## src/rtl/byte_match_ctrl_if.sv

```systemverilog
// Byte-stream / comparator bundle for the PRBS-15 byte-match sequencer.
// The master side feeds bytes and the comparator result; the slave is the sequencer.
interface byte_match_ctrl_if #(
  parameter int CNT_W = 8
);
  logic             clear;
  logic             data_valid;
  logic [7:0]       data_in;
  logic             cmp_true_byte;
  logic             cmp_enable;
  logic [1:0]       cmp_byte_num;
  logic [7:0]       cmp_byte;
  logic             pattern_found;
  logic             mismatch;
  logic [CNT_W-1:0] match_count;
  logic             busy;

  modport master (
    output clear, data_valid, data_in, cmp_true_byte,
    input  cmp_enable, cmp_byte_num, cmp_byte, pattern_found, mismatch, match_count, busy
  );

  modport slave (
    input  clear, data_valid, data_in, cmp_true_byte,
    output cmp_enable, cmp_byte_num, cmp_byte, pattern_found, mismatch, match_count, busy
  );
endinterface

```

## src/rtl/byte_match_ctrl.sv

```systemverilog
// Sequences received bytes into a registered byte comparator, tags each byte with lane/epoch,
// and counts consecutive 32-bit pattern matches to declare lock.
module byte_match_ctrl #(
  parameter int NUM_PATTERNS = 4,
  parameter int CNT_W        = 8
) (
  input logic              clk,
  input logic              rst,
  byte_match_ctrl_if.slave bus
);
  localparam int DATA_W = 8;

  typedef enum logic [1:0] {IDLE, RUN, LOCK} state_t;

  state_t            state;
  logic [1:0]        byte_idx;
  logic              epoch;
  logic              pok;
  logic [CNT_W-1:0]  count;
  logic              pattern_found;
  logic              mismatch;
  logic              busy;

  logic              vld_p0;
  logic [1:0]        lane_p0;
  logic              epoch_p0;
  logic [DATA_W-1:0] byte_p0;

  logic              vld_p1;
  logic [1:0]        lane_p1;
  logic              epoch_p1;

  logic              res_live;
  logic              mm_evt;
  logic              hit_evt;
  logic              lock_hit;
  logic              epoch_nx;
  logic [1:0]        idx_base;
  logic [CNT_W-1:0]  cnt_inc;

  function automatic logic [CNT_W-1:0] sat_inc(input logic [CNT_W-1:0] v);
    return (&v) ? v : v + CNT_W'(1);
  endfunction

  // Check stage: results whose epoch predates the last mismatch/clear are stale
  always_comb begin
    res_live = vld_p1 && (epoch_p1 == epoch);
    mm_evt   = res_live && !bus.cmp_true_byte;
    hit_evt  = res_live && bus.cmp_true_byte && (lane_p1 == 2'd3) && pok;
    cnt_inc  = sat_inc(count);
    lock_hit = hit_evt && (32'(cnt_inc) >= 32'(NUM_PATTERNS));
    epoch_nx = mm_evt ? ~epoch : epoch;
    idx_base = mm_evt ? 2'd0 : byte_idx;
  end

  always_ff @(posedge clk or negedge rst) begin
    if (!rst) begin
      state         <= IDLE;
      byte_idx      <= 2'd0;
      epoch         <= 1'b0;
      pok           <= 1'b1;
      count         <= '0;
      pattern_found <= 1'b0;
      mismatch      <= 1'b0;
      busy          <= 1'b0;
      vld_p0        <= 1'b0;
      lane_p0       <= 2'd0;
      epoch_p0      <= 1'b0;
      byte_p0       <= '0;
      vld_p1        <= 1'b0;
      lane_p1       <= 2'd0;
      epoch_p1      <= 1'b0;
    end else if (bus.clear) begin
      state         <= IDLE;
      byte_idx      <= 2'd0;
      epoch         <= ~epoch;
      pok           <= 1'b1;
      count         <= '0;
      pattern_found <= 1'b0;
      mismatch      <= 1'b0;
      busy          <= 1'b0;
      vld_p0        <= 1'b0;
      lane_p0       <= 2'd0;
      byte_p0       <= '0;
      vld_p1        <= 1'b0;
    end else begin
      // Issue stage -> p0: a mismatch forces this byte to lane 0 under the new epoch
      vld_p0 <= bus.data_valid;
      epoch  <= epoch_nx;
      if (bus.data_valid) begin
        byte_p0  <= bus.data_in;
        lane_p0  <= idx_base;
        epoch_p0 <= epoch_nx;
        byte_idx <= idx_base + 2'd1;
      end else begin
        byte_idx <= idx_base;
      end

      // p0 -> p1: tag travels alongside the comparator's registered result
      vld_p1   <= vld_p0;
      lane_p1  <= lane_p0;
      epoch_p1 <= epoch_p0;

      // Update stage: count, partial-OK, mismatch pulse and lock FSM
      mismatch <= mm_evt;
      if (mm_evt) begin
        count <= '0;
        pok   <= 1'b1;
      end else if (res_live) begin
        if (lane_p1 == 2'd3) begin
          if (hit_evt) count <= cnt_inc;
          pok <= 1'b1;
        end else begin
          pok <= pok & bus.cmp_true_byte;
        end
      end

      case (state)
        IDLE: begin
          if (bus.data_valid) begin
            state <= RUN;
            busy  <= 1'b1;
          end
        end
        RUN: begin
          if (lock_hit) begin
            state         <= LOCK;
            pattern_found <= 1'b1;
          end
        end
        LOCK: begin
          if (mm_evt) begin
            state         <= RUN;
            pattern_found <= 1'b0;
          end
        end
        default: begin
          state <= IDLE;
          busy  <= 1'b0;
        end
      endcase
    end
  end

  assign bus.cmp_enable    = vld_p0;
  assign bus.cmp_byte_num  = lane_p0;
  assign bus.cmp_byte      = byte_p0;
  assign bus.pattern_found = pattern_found;
  assign bus.mismatch      = mismatch;
  assign bus.match_count   = count;
  assign bus.busy          = busy;
endmodule
```

## src/flat_wrapper.sv

```systemverilog
// flat-port wrapper written by rule: the top's interface ports become plain ports
module byte_match_ctrl_flat 
#(
  parameter int NUM_PATTERNS = 4,
  parameter int CNT_W        = 8
)
  (clk, rst, bus_clear, bus_data_valid, bus_data_in, bus_cmp_true_byte, bus_cmp_enable, bus_cmp_byte_num, bus_cmp_byte, bus_pattern_found, bus_mismatch, bus_match_count, bus_busy);
  byte_match_ctrl_if #(.CNT_W(CNT_W)) bus_i ();
  input logic clk;
  input logic rst;
  input wire logic [$bits(bus_i.clear)-1:0] bus_clear;
  input wire logic [$bits(bus_i.data_valid)-1:0] bus_data_valid;
  input wire logic [$bits(bus_i.data_in)-1:0] bus_data_in;
  input wire logic [$bits(bus_i.cmp_true_byte)-1:0] bus_cmp_true_byte;
  output wire logic [$bits(bus_i.cmp_enable)-1:0] bus_cmp_enable;
  output wire logic [$bits(bus_i.cmp_byte_num)-1:0] bus_cmp_byte_num;
  output wire logic [$bits(bus_i.cmp_byte)-1:0] bus_cmp_byte;
  output wire logic [$bits(bus_i.pattern_found)-1:0] bus_pattern_found;
  output wire logic [$bits(bus_i.mismatch)-1:0] bus_mismatch;
  output wire logic [$bits(bus_i.match_count)-1:0] bus_match_count;
  output wire logic [$bits(bus_i.busy)-1:0] bus_busy;
  assign bus_i.clear = bus_clear;
  assign bus_i.data_valid = bus_data_valid;
  assign bus_i.data_in = bus_data_in;
  assign bus_i.cmp_true_byte = bus_cmp_true_byte;
  assign bus_cmp_enable = bus_i.cmp_enable;
  assign bus_cmp_byte_num = bus_i.cmp_byte_num;
  assign bus_cmp_byte = bus_i.cmp_byte;
  assign bus_pattern_found = bus_i.pattern_found;
  assign bus_mismatch = bus_i.mismatch;
  assign bus_match_count = bus_i.match_count;
  assign bus_busy = bus_i.busy;
  byte_match_ctrl #(.NUM_PATTERNS(NUM_PATTERNS), .CNT_W(CNT_W)) u_core (.clk(clk), .rst(rst), .bus(bus_i));
endmodule
```

## config.mk

```make
export PLATFORM = ihp-sg13g2
export DESIGN_NAME = byte_match_ctrl_flat
export DESIGN_NICKNAME = d
export VERILOG_FILES = /design/src/rtl/byte_match_ctrl_if.sv /design/src/rtl/byte_match_ctrl.sv /design/src/flat_wrapper.sv
export SDC_FILE = /design/constraint.sdc
export NUM_CORES = 1
export LEC_CHECK = 0
export ABC_AREA = 1
export ABC_CLOCK_PERIOD_IN_PS = 1100
export BUFFER_PORTS_ARGS = -buffer_cell sg13g2_buf_2
export CORE_UTILIZATION = 49
export CTS_CLUSTER_DIAMETER = 100
export CTS_CLUSTER_SIZE = 8
export DETAILED_ROUTE_END_ITERATION = 7
export GPL_TIMING_DRIVEN = 0
export PLACE_DENSITY = 0.75
export SYNTH_ARGS = -nofsm -noshare
export SYNTH_HDL_FRONTEND = slang
export SYNTH_SLANG_ARGS = --single-unit
```

## constraint.sdc

```tcl
create_clock -name clk -period 1.1 [get_ports clk]
set_input_delay 0.22 -clock clk [delete_from_list [all_inputs] [get_ports clk]]
set_output_delay 0.22 -clock clk [all_outputs]
set_load 0.01 [all_outputs]
```

## ihp-sg13g2_excerpts/config.mk

```make
# Some lines of ihp-sg13g2/config.mk
# The design's config.mk overrides what is set with ?=.
export DONT_USE_CELLS += \
sg13g2_lgcp_1 \
sg13g2_sighold \
sg13g2_slgcp_1 \
sg13g2_dfrbp_2
export MIN_ROUTING_LAYER    ?= Metal2
export MAX_ROUTING_LAYER    ?= Metal5
```

## ihp-sg13g2_excerpts/tech.lef

```lef
# Some lines of ihp-sg13g2/lef/sg13g2_tech.lef
LAYER Metal2
  TYPE ROUTING ;
  DIRECTION VERTICAL ;
  PITCH 0.48 ;
  WIDTH 0.20 ;
END Metal2
LAYER Metal3
  TYPE ROUTING ;
  DIRECTION HORIZONTAL ;
  PITCH 0.42 ;
  WIDTH 0.20 ;
END Metal3
LAYER Metal4
  TYPE ROUTING ;
  DIRECTION VERTICAL ;
  PITCH 0.48 ;
  WIDTH 0.20 ;
END Metal4
LAYER Metal5
  TYPE ROUTING ;
  DIRECTION HORIZONTAL ;
  PITCH 0.42 ;
  WIDTH 0.20 ;
END Metal5
# Some lines of ihp-sg13g2/lef/sg13g2_stdcell.lef
SITE CoreSite
  CLASS CORE ;
  SIZE 0.48 BY 3.78 ;
END CoreSite
```

## ihp-sg13g2_excerpts/setRC.tcl

```tcl
# Some lines of ihp-sg13g2/setRC.tcl
# Resistance in kohm and capacitance in pF, per um of wire. Final timing uses extracted values instead.
set_layer_rc -layer Metal2 -resistance 2.53519E-03 -capacitance 1.69121E-04
set_layer_rc -layer Metal3 -resistance 1.54329E-03 -capacitance 1.82832E-04
set_layer_rc -layer Metal4 -resistance 6.31424E-04 -capacitance 1.66454E-04
set_layer_rc -layer Metal5 -resistance 6.84051E-04 -capacitance 8.57431E-05
set_wire_rc -signal -resistance 2.07259E-03 -capacitance 1.73072E-04
set_wire_rc -clock -resistance 2.48603E-03 -capacitance 1.44812E-04
```

## ihp-sg13g2_excerpts/cells.lib

```liberty
/* An excerpt, not the whole library; the values are those that the flow read. Cells: for some kinds
   of gate, the type with the most total area after synthesis. It also covers part of the worst
   setup path after layout. Delay tables are given for some arcs of that path, cut to the rows and
   columns near its slews and loads. Everything else is left out. */
/* ihp-sg13g2/lib/sg13g2_stdcell_typ_1p20V_25C.lib */
library (sg13g2_stdcell_typ_1p20V_25C) {
  delay_model : table_lookup;
  capacitive_load_unit (1,pf);
  leakage_power_unit : "1pW";
  time_unit : "1ns";
  voltage_unit : "1V";
  nom_temperature : 25;
  nom_voltage : 1.2;
  operating_conditions (sg13g2_stdcell_typ_1p20V_25C) {
    process : 1;
    temperature : 25;
    voltage : 1.2;
  }
  lu_table_template (TIMING_DELAY_7x7ds1) {
    variable_1 : input_net_transition;
    variable_2 : total_output_net_capacitance;
  }
  cell (sg13g2_dfrbpq_1) {
    area : 48.9888;
    cell_leakage_power : 510.516;
    pin (Q) {
      direction : "output";
      function : "IQ";
    }
    pin (CLK) {
      direction : "input";
      capacitance : 0.00276968;
    }
    pin (D) {
      direction : "input";
      capacitance : 0.00141962;
    }
    pin (RESET_B) {
      direction : "input";
      capacitance : 0.00508666;
    }
    ff (IQ,IQN) {
      clear : "RESET_B'";
      clocked_on : "CLK";
      next_state : "D";
    }
  }
  cell (sg13g2_dfrbpq_2) {
    area : 50.8032;
    pin (Q) {
      direction : "output";
      function : "IQ";
      timing () {
        related_pin : "CLK";
        timing_sense : non_unate;
        timing_type : rising_edge;
        cell_rise (TIMING_DELAY_7x7ds1) {
          index_1 ("0.0186, 0.0966");
          index_2 ("0.001, 0.0468, 0.078");
          values ( \
            "0.167479, 0.239245, 0.282804", \
            "0.205028, 0.276785, 0.320311" \
          );
        }
      }
    }
    pin (CLK) {
      direction : "input";
      capacitance : 0.00277906;
    }
    pin (D) {
      direction : "input";
      capacitance : 0.00142328;
    }
    pin (RESET_B) {
      direction : "input";
      capacitance : 0.00513072;
    }
    ff (IQ,IQN) {
      clear : "RESET_B'";
      clocked_on : "CLK";
      next_state : "D";
    }
  }
  cell (sg13g2_nand2_1) {
    area : 7.2576;
    cell_leakage_power : 81.2456;
    pin (Y) {
      direction : "output";
      function : "!(A*B)";
      timing () {
        related_pin : "A";
        timing_sense : negative_unate;
        timing_type : combinational;
        cell_rise (TIMING_DELAY_7x7ds1) {
          index_1 ("0.0186, 0.0966");
          index_2 ("0.001, 0.0234");
          values ( \
            "0.022718, 0.0868603", \
            "0.0437056, 0.129513" \
          );
        }
      }
    }
    pin (A) {
      direction : "input";
      capacitance : 0.00288593;
    }
    pin (B) {
      direction : "input";
      capacitance : 0.00297812;
    }
  }
  cell (sg13g2_nand2_2) {
    area : 10.8864;
    pin (Y) {
      direction : "output";
      function : "!(A*B)";
      timing () {
        related_pin : "A";
        timing_sense : negative_unate;
        timing_type : combinational;
        cell_rise (TIMING_DELAY_7x7ds1) {
          index_1 ("0.0186, 0.0966");
          index_2 ("0.001, 0.0468");
          values ( \
            "0.0204448, 0.0866931", \
            "0.0389719, 0.129352" \
          );
        }
        cell_fall (TIMING_DELAY_7x7ds1) {
          index_1 ("0.0186, 0.0966");
          index_2 ("0.001, 0.0468");
          values ( \
            "0.027759, 0.128487", \
            "0.0486642, 0.169885" \
          );
        }
      }
    }
    pin (A) {
      direction : "input";
      capacitance : 0.00559162;
    }
    pin (B) {
      direction : "input";
      capacitance : 0.00571313;
    }
  }
  cell (sg13g2_nand3_1) {
    area : 9.072;
    pin (Y) {
      direction : "output";
      function : "!(A*B*C)";
      timing () {
        related_pin : "A";
        timing_sense : negative_unate;
        timing_type : combinational;
        cell_fall (TIMING_DELAY_7x7ds1) {
          index_1 ("0.0186, 0.0966, 0.174");
          index_2 ("0.001, 0.0234");
          values ( \
            "0.0439296, 0.180243", \
            "0.0694206, 0.217081", \
            "0.0856332, 0.252329" \
          );
        }
      }
    }
    pin (A) {
      direction : "input";
      capacitance : 0.00287977;
    }
    pin (B) {
      direction : "input";
      capacitance : 0.00300949;
    }
    pin (C) {
      direction : "input";
      capacitance : 0.00297917;
    }
  }
  cell (sg13g2_nor2b_2) {
    area : 12.7008;
    pin (Y) {
      direction : "output";
      function : "!(A+!B_N)";
      timing () {
        related_pin : "A";
        timing_sense : negative_unate;
        timing_type : combinational;
        cell_fall (TIMING_DELAY_7x7ds1) {
          index_1 ("0.0966, 0.174, 0.3294");
          index_2 ("0.001, 0.0468");
          values ( \
            "0.0392955, 0.122412", \
            "0.0494213, 0.157155", \
            "0.06187, 0.209249" \
          );
        }
      }
    }
    pin (A) {
      direction : "input";
      capacitance : 0.00567165;
    }
    pin (B_N) {
      direction : "input";
      capacitance : 0.00268047;
    }
  }
  cell (sg13g2_nor3_2) {
    area : 16.3296;
    pin (Y) {
      direction : "output";
      function : "!(A+B+C)";
      timing () {
        related_pin : "C";
        timing_sense : negative_unate;
        timing_type : combinational;
        cell_rise (TIMING_DELAY_7x7ds1) {
          index_1 ("0.0966, 0.174");
          index_2 ("0.001, 0.0468, 0.078");
          values ( \
            "0.0695274, 0.282839, 0.420789", \
            "0.0837911, 0.313448, 0.451341" \
          );
        }
      }
    }
    pin (A) {
      direction : "input";
      capacitance : 0.00575969;
    }
    pin (B) {
      direction : "input";
      capacitance : 0.0057518;
    }
    pin (C) {
      direction : "input";
      capacitance : 0.00557185;
    }
  }
  cell (sg13g2_o21ai_1) {
    area : 9.072;
    cell_leakage_power : 126.64;
    pin (Y) {
      direction : "output";
      function : "!((A1+A2)*B1)";
    }
    pin (A1) {
      direction : "input";
      capacitance : 0.00337155;
    }
    pin (A2) {
      direction : "input";
      capacitance : 0.0033406;
    }
    pin (B1) {
      direction : "input";
      capacitance : 0.00320963;
    }
  }
}
```

### Use of the excerpt's cells after synthesis

Instances and area:

| cell type | count | total area (um^2) |
|---|---|---|
| dfrbpq_1 | 33 | 1616.6 |
| nand2_1 | 31 | 225.0 |
| o21ai_1 | 24 | 217.7 |
| nand3_1 | 10 | 90.7 |
| nor3_2 | 3 | 49.0 |
| nand2_2 | 4 | 43.5 |
| nor2b_2 | 1 | 12.7 |
| types not in the excerpt (13) | 64 | 509.8 |
| total | 170 | 2765.1 |

### Slew, load and delay along the final worst setup path

With extracted wires. A load is pins plus wire; the timer also models wire resistance, so a delay can differ from the table's value at that load.

| launch | value |
|---|---|
| path type | register to register |
| launch clock arrival | 0.2148 ns |

Arcs:

| cell type | pins | edge in and out | wire delay to the input (ns) | input transition (ns) | fanout | output load (pF) | arc delay (ns) | arrival at the output (ns) |
|---|---|---|---|---|---|---|---|---|
| dfrbpq_2 | CLK to Q | rise to rise | 0.0000 | 0.0389 | 4 | 0.0185 | 0.2046 | 0.4193 |
| nand2_2 | A to Y | rise to fall | 0.0002 | 0.0501 | 2 | 0.0131 | 0.0650 | 0.4845 |
| nor3_2 | B to Y | fall to rise | 0.0002 | 0.0539 | 2 | 0.0081 | 0.1080 | 0.5926 |
| nand3_1 | A to Y | rise to fall | 0.0001 | 0.0883 | 3 | 0.0146 | 0.1556 | 0.7483 |
| nor3_2 | C to Y | fall to rise | 0.0001 | 0.1453 | 2 | 0.0142 | 0.1429 | 0.8913 |
| nor2b_2 | A to Y | rise to fall | 0.0002 | 0.1346 | 2 | 0.0100 | 0.0629 | 0.9544 |
| nand2_2 | A to Y | fall to rise | 0.0001 | 0.0422 | 1 | 0.0069 | 0.0355 | 0.9900 |
| nand2_2 | A to Y | rise to fall | 0.0001 | 0.0282 | 1 | 0.0059 | 0.0413 | 1.0314 |
| nand2_2 | A to Y | fall to rise | 0.0000 | 0.0345 | 3 | 0.0118 | 0.0410 | 1.0724 |
| nand3_1 | A to Y | rise to fall | 0.0001 | 0.0393 | 1 | 0.0044 | 0.0717 | 1.1442 |
| nand2_1 | A to Y | fall to rise | 0.0000 | 0.0632 | 1 | 0.0039 | 0.0446 | 1.1888 |
| nand2_1 | B to Y | rise to fall | 0.0000 | 0.0343 | 1 | 0.0025 | 0.0466 | 1.2354 |

| at the end point | value |
|---|---|
| arrival | 1.2354 ns |
| data required time | 1.2027 ns |
| slack | -0.0327 ns |

==> qor.yml <==
outcome:
  status: "finished with violations"
  violations: "setup timing"
critical_path:
  cp_max_fo: 4
  arrival_ns: 1.24
  r2r_cells: 11
  start_kind: "register"
  ff2ff_setup_slack_ns: -0.03
  r2r-end: "u_core.bus.pattern_found$_DFFE_PN0P_"
  endpoint_kind: "register"
  r2r-start: "u_core.bus.match_count[1]$_DFFE_PN0P_"
  crit_type: "reg -> reg"
  required_ns: 1.20
global_route:
  grtUsageTotal_pct: 6.423
  first_global_vias: 1357
  overflow: 0
  grt_max_degree: 9
  antenna_found_initial: 0
  grt_pass1_wl_um: 8431
logic_synthesis:
  yosysTopAreaCell: "dfrbpq_1"
  synthTopCellsByArea: "dfrbpq_1 (58%), nand2_1 (8.1%), o21ai_1 (7.9%)"
  synth_ff_type: "dfrbpq_1"
  yosys_warnings: 1
  seq_area_frac_synth_pct: 58.46
  syn_area_sq_um: 2765
  ys_seq_elements: 33
  syn_avg_cell_area_sq_um: 16.27
  synth.distinct_cells: 20
  yosysTopAreaCellShare_pct: 58.46
  synthCells: 170
  synth_nets: 183
floorplan:
  fp-row-count: 19
  die_h_um: 110.1
  dieWidth_um: 110.1
  pin_count: 35
  die-area_sq_um: 12130
  initial_utilization_pct: 51.75
  tap_cells: 0
  core_sq_um: 5343
detailed_routing:
  drt_iter0_markers: 94
  drtAntennaViolNets: 0
  drc: 0
  drt-total-wl_um: 5324
  wl_metal4_um: 159
  metal3_length_um: 2386
  vias: 1344
  drt_pass1_iterations: 4
  viasPerCell: 5.508
  wl_metal2_um: 2778
  wire_per_inst_um: 21.82
cts:
  clkTransAtPathRegs_ns: 0.04
  cts_made_buffers: 9
  cts.sinks: 33
  cts_hold_buf: 0
  cts_tree: "built"
  clk_path_buf_depth: 2
  cts_max_level: 3
  insertion_delay_ns: 0.22
  cts_root_buffer: "buf_4"
hold_path:
  min_to: "u_core.bus.cmp_byte[1]$_DFFE_PN0P_"
  hold_class: "in -> reg"
  hold_start: "bus_data_in[1]"
  whs_path_depth: 3
final_layout:
  diodes: 0
  stdcell_count: 244
  layout-drive-gt1-share_pct: 29.92
  stdcell_area_sq_um: 3482
  final_common_cell: "buf_2"
  post-route-util_pct: 65.16
  num-nets-final: 252
  final_cell_mix: "buf_2 (38), inv_1 (32), nand2_1 (28), dfrbpq_1 (28), o21ai_1 (24)"
  syn2layout_area_growth_pct: 25.92
placed_design:
  placed_cell_area_sq_um: 3139
  gp_congestion: 0.5400
  dp.final_hpwl_um: 4055
  placedCellCount: 212
  io_buffers: 34
  place_ws_ns: -0.1944
timing:
  grt_setup_unrepaired: "yes"
  finalHoldViolCount: 0
  worstMarginPinSlew_ns: 0.2264
  slew_headroom_pct: 90.97
  fanout_violations: 0
  max_freq_mhz: 882.8
  period_needed_ns: 1.133
  slew_viol_final: 0
  setup_viol: 8
  setup_ws_ns: -0.03273
  timing.final.crit_share_pct: 103.0
  clock-skew-final_ns: 0.003312
power:
  power_uw: 2775
  p_leak_uw: 0.1350
  power.density_nw_per_um2: 796.9
  ir_worst_vdd_mv: 7.617
run:
  cap_violations: 0
-- Yosys cell counts, types with 2 or more instances --
cell type / number
xnor2_1: 5
nand2b_1: 2
nor3_2: 3
nand2_1: 31
nand3_1: 10
dfrbpq_1: 33
a21o_1: 2
o21ai_1: 24
a21oi_1: 5
buf_1: 2
nand2_2: 4
nor2_1: 11
inv_1: 28
nor2_2: 2
nor2b_1: 3
-- critical path, stage by stage (launching register included) --
cell and delay [ns]:
dfrbpq_2 0.20, nand2_2 0.06, nor3_2 0.11, nand3_1 0.16, nor3_2 0.14, nor2b_2 0.06
nand2_2 0.04, nand2_2 0.04, nand2_2 0.04, nand3_1 0.07, nand2_1 0.04, nand2_1 0.05
-- timing repair --
item	4_1_cts	5_1_grt
setup endpoints to repair	11	13
resized for setup	5	10
setup buffers	14	2
pin swaps	7	10
-- per-stage QoR --
stage	hold WS, ns	setup TNS, ns
3_5_place_dp	0.2692	-0.9443
3_3_place_gp	0.2677	-0.5376
4_1_cts	0.1578	-0.01571
6_report	0.1676	-0.1293
2_1_floorplan	0.2680	-0.03214
5_1_grt	0.1528	-0.8141
-- report_power, final --
group / internal (uW) / total [uW] / switching [uW]
Clock: 318 / 607 / 289
Combinational: 131 / 295 / 164
Sequential: 1810 / 1870 / 60.1
Total: 2260 / 2770 / 513
-- registers in the layout (all words and copies together), names as in the netlist, 2 cells and up --
name,flops
u_core.bus.cmp_byte_num,2
u_core.state,2
u_core.byte_idx,2
u_core.bus.cmp_byte,8
u_core.lane_p1,2
u_core.bus.match_count,8
-- cell type report --
cell class | count | area, sq um
timing repair buffer | 58 | 506.2
buffer | 2 | 14.52
multi-input combinational | 107 | 1009
sequential | 33 | 1626
clock buffer | 9 | 130.6
fill | 280 | 1862
clock inverter | 7 | 38.10
inverter | 28 | 157.9
-- kinds of logic (layout without fill, tap and decap cells) --
kind of cell	after synthesis	count (layout)	share of synthesized area (%)
AO/OA/AOI/OAI	32	32	10.96
buffers and inverters	30	104	6.037
multiplexers	1	1	0.6562
flip-flops	33	33	58.46
AND/OR/NAND/NOR	69	69	21.26
XOR/XNOR	5	5	2.625
-- worst max-delay path by stage --
stage | cells past startpoint | to | from | slack (ns)
after detailed placement | 11 | u_core.bus.pattern_found$_DFFE_PN0P_ | u_core.bus.match_count[1]$_DFFE_PN0P_ | -0.19
final | 11 | u_core.bus.pattern_found$_DFFE_PN0P_ | u_core.bus.match_count[1]$_DFFE_PN0P_ | -0.03
after CTS | 12 | u_core.bus.pattern_found$_DFFE_PN0P_ | u_core.bus.match_count[1]$_DFFE_PN0P_ | -0.02
after global placement | 11 | u_core.bus.pattern_found$_DFFE_PN0P_ | u_core.bus.match_count[1]$_DFFE_PN0P_ | -0.14
after floorplan | 11 | u_core.bus.pattern_found$_DFFE_PN0P_ | u_core.bus.match_count[1]$_DFFE_PN0P_ | -0.02
after global routing | 11 | u_core.bus.pattern_found$_DFFE_PN0P_ | u_core.bus.match_count[1]$_DFFE_PN0P_ | -0.11
-- per-layer routing --
metal / GRT usage, % / part of all wire (%) / vias up
Metal3: 10.18 / 45 / 32
Metal5: 0 / 0 / -
Metal2: 16.22 / 52 / 597
Metal1: - / - / 715
Metal4: 0.07949 / 3.0 / 0
Note: power is estimated with default switching activity, not from simulation.
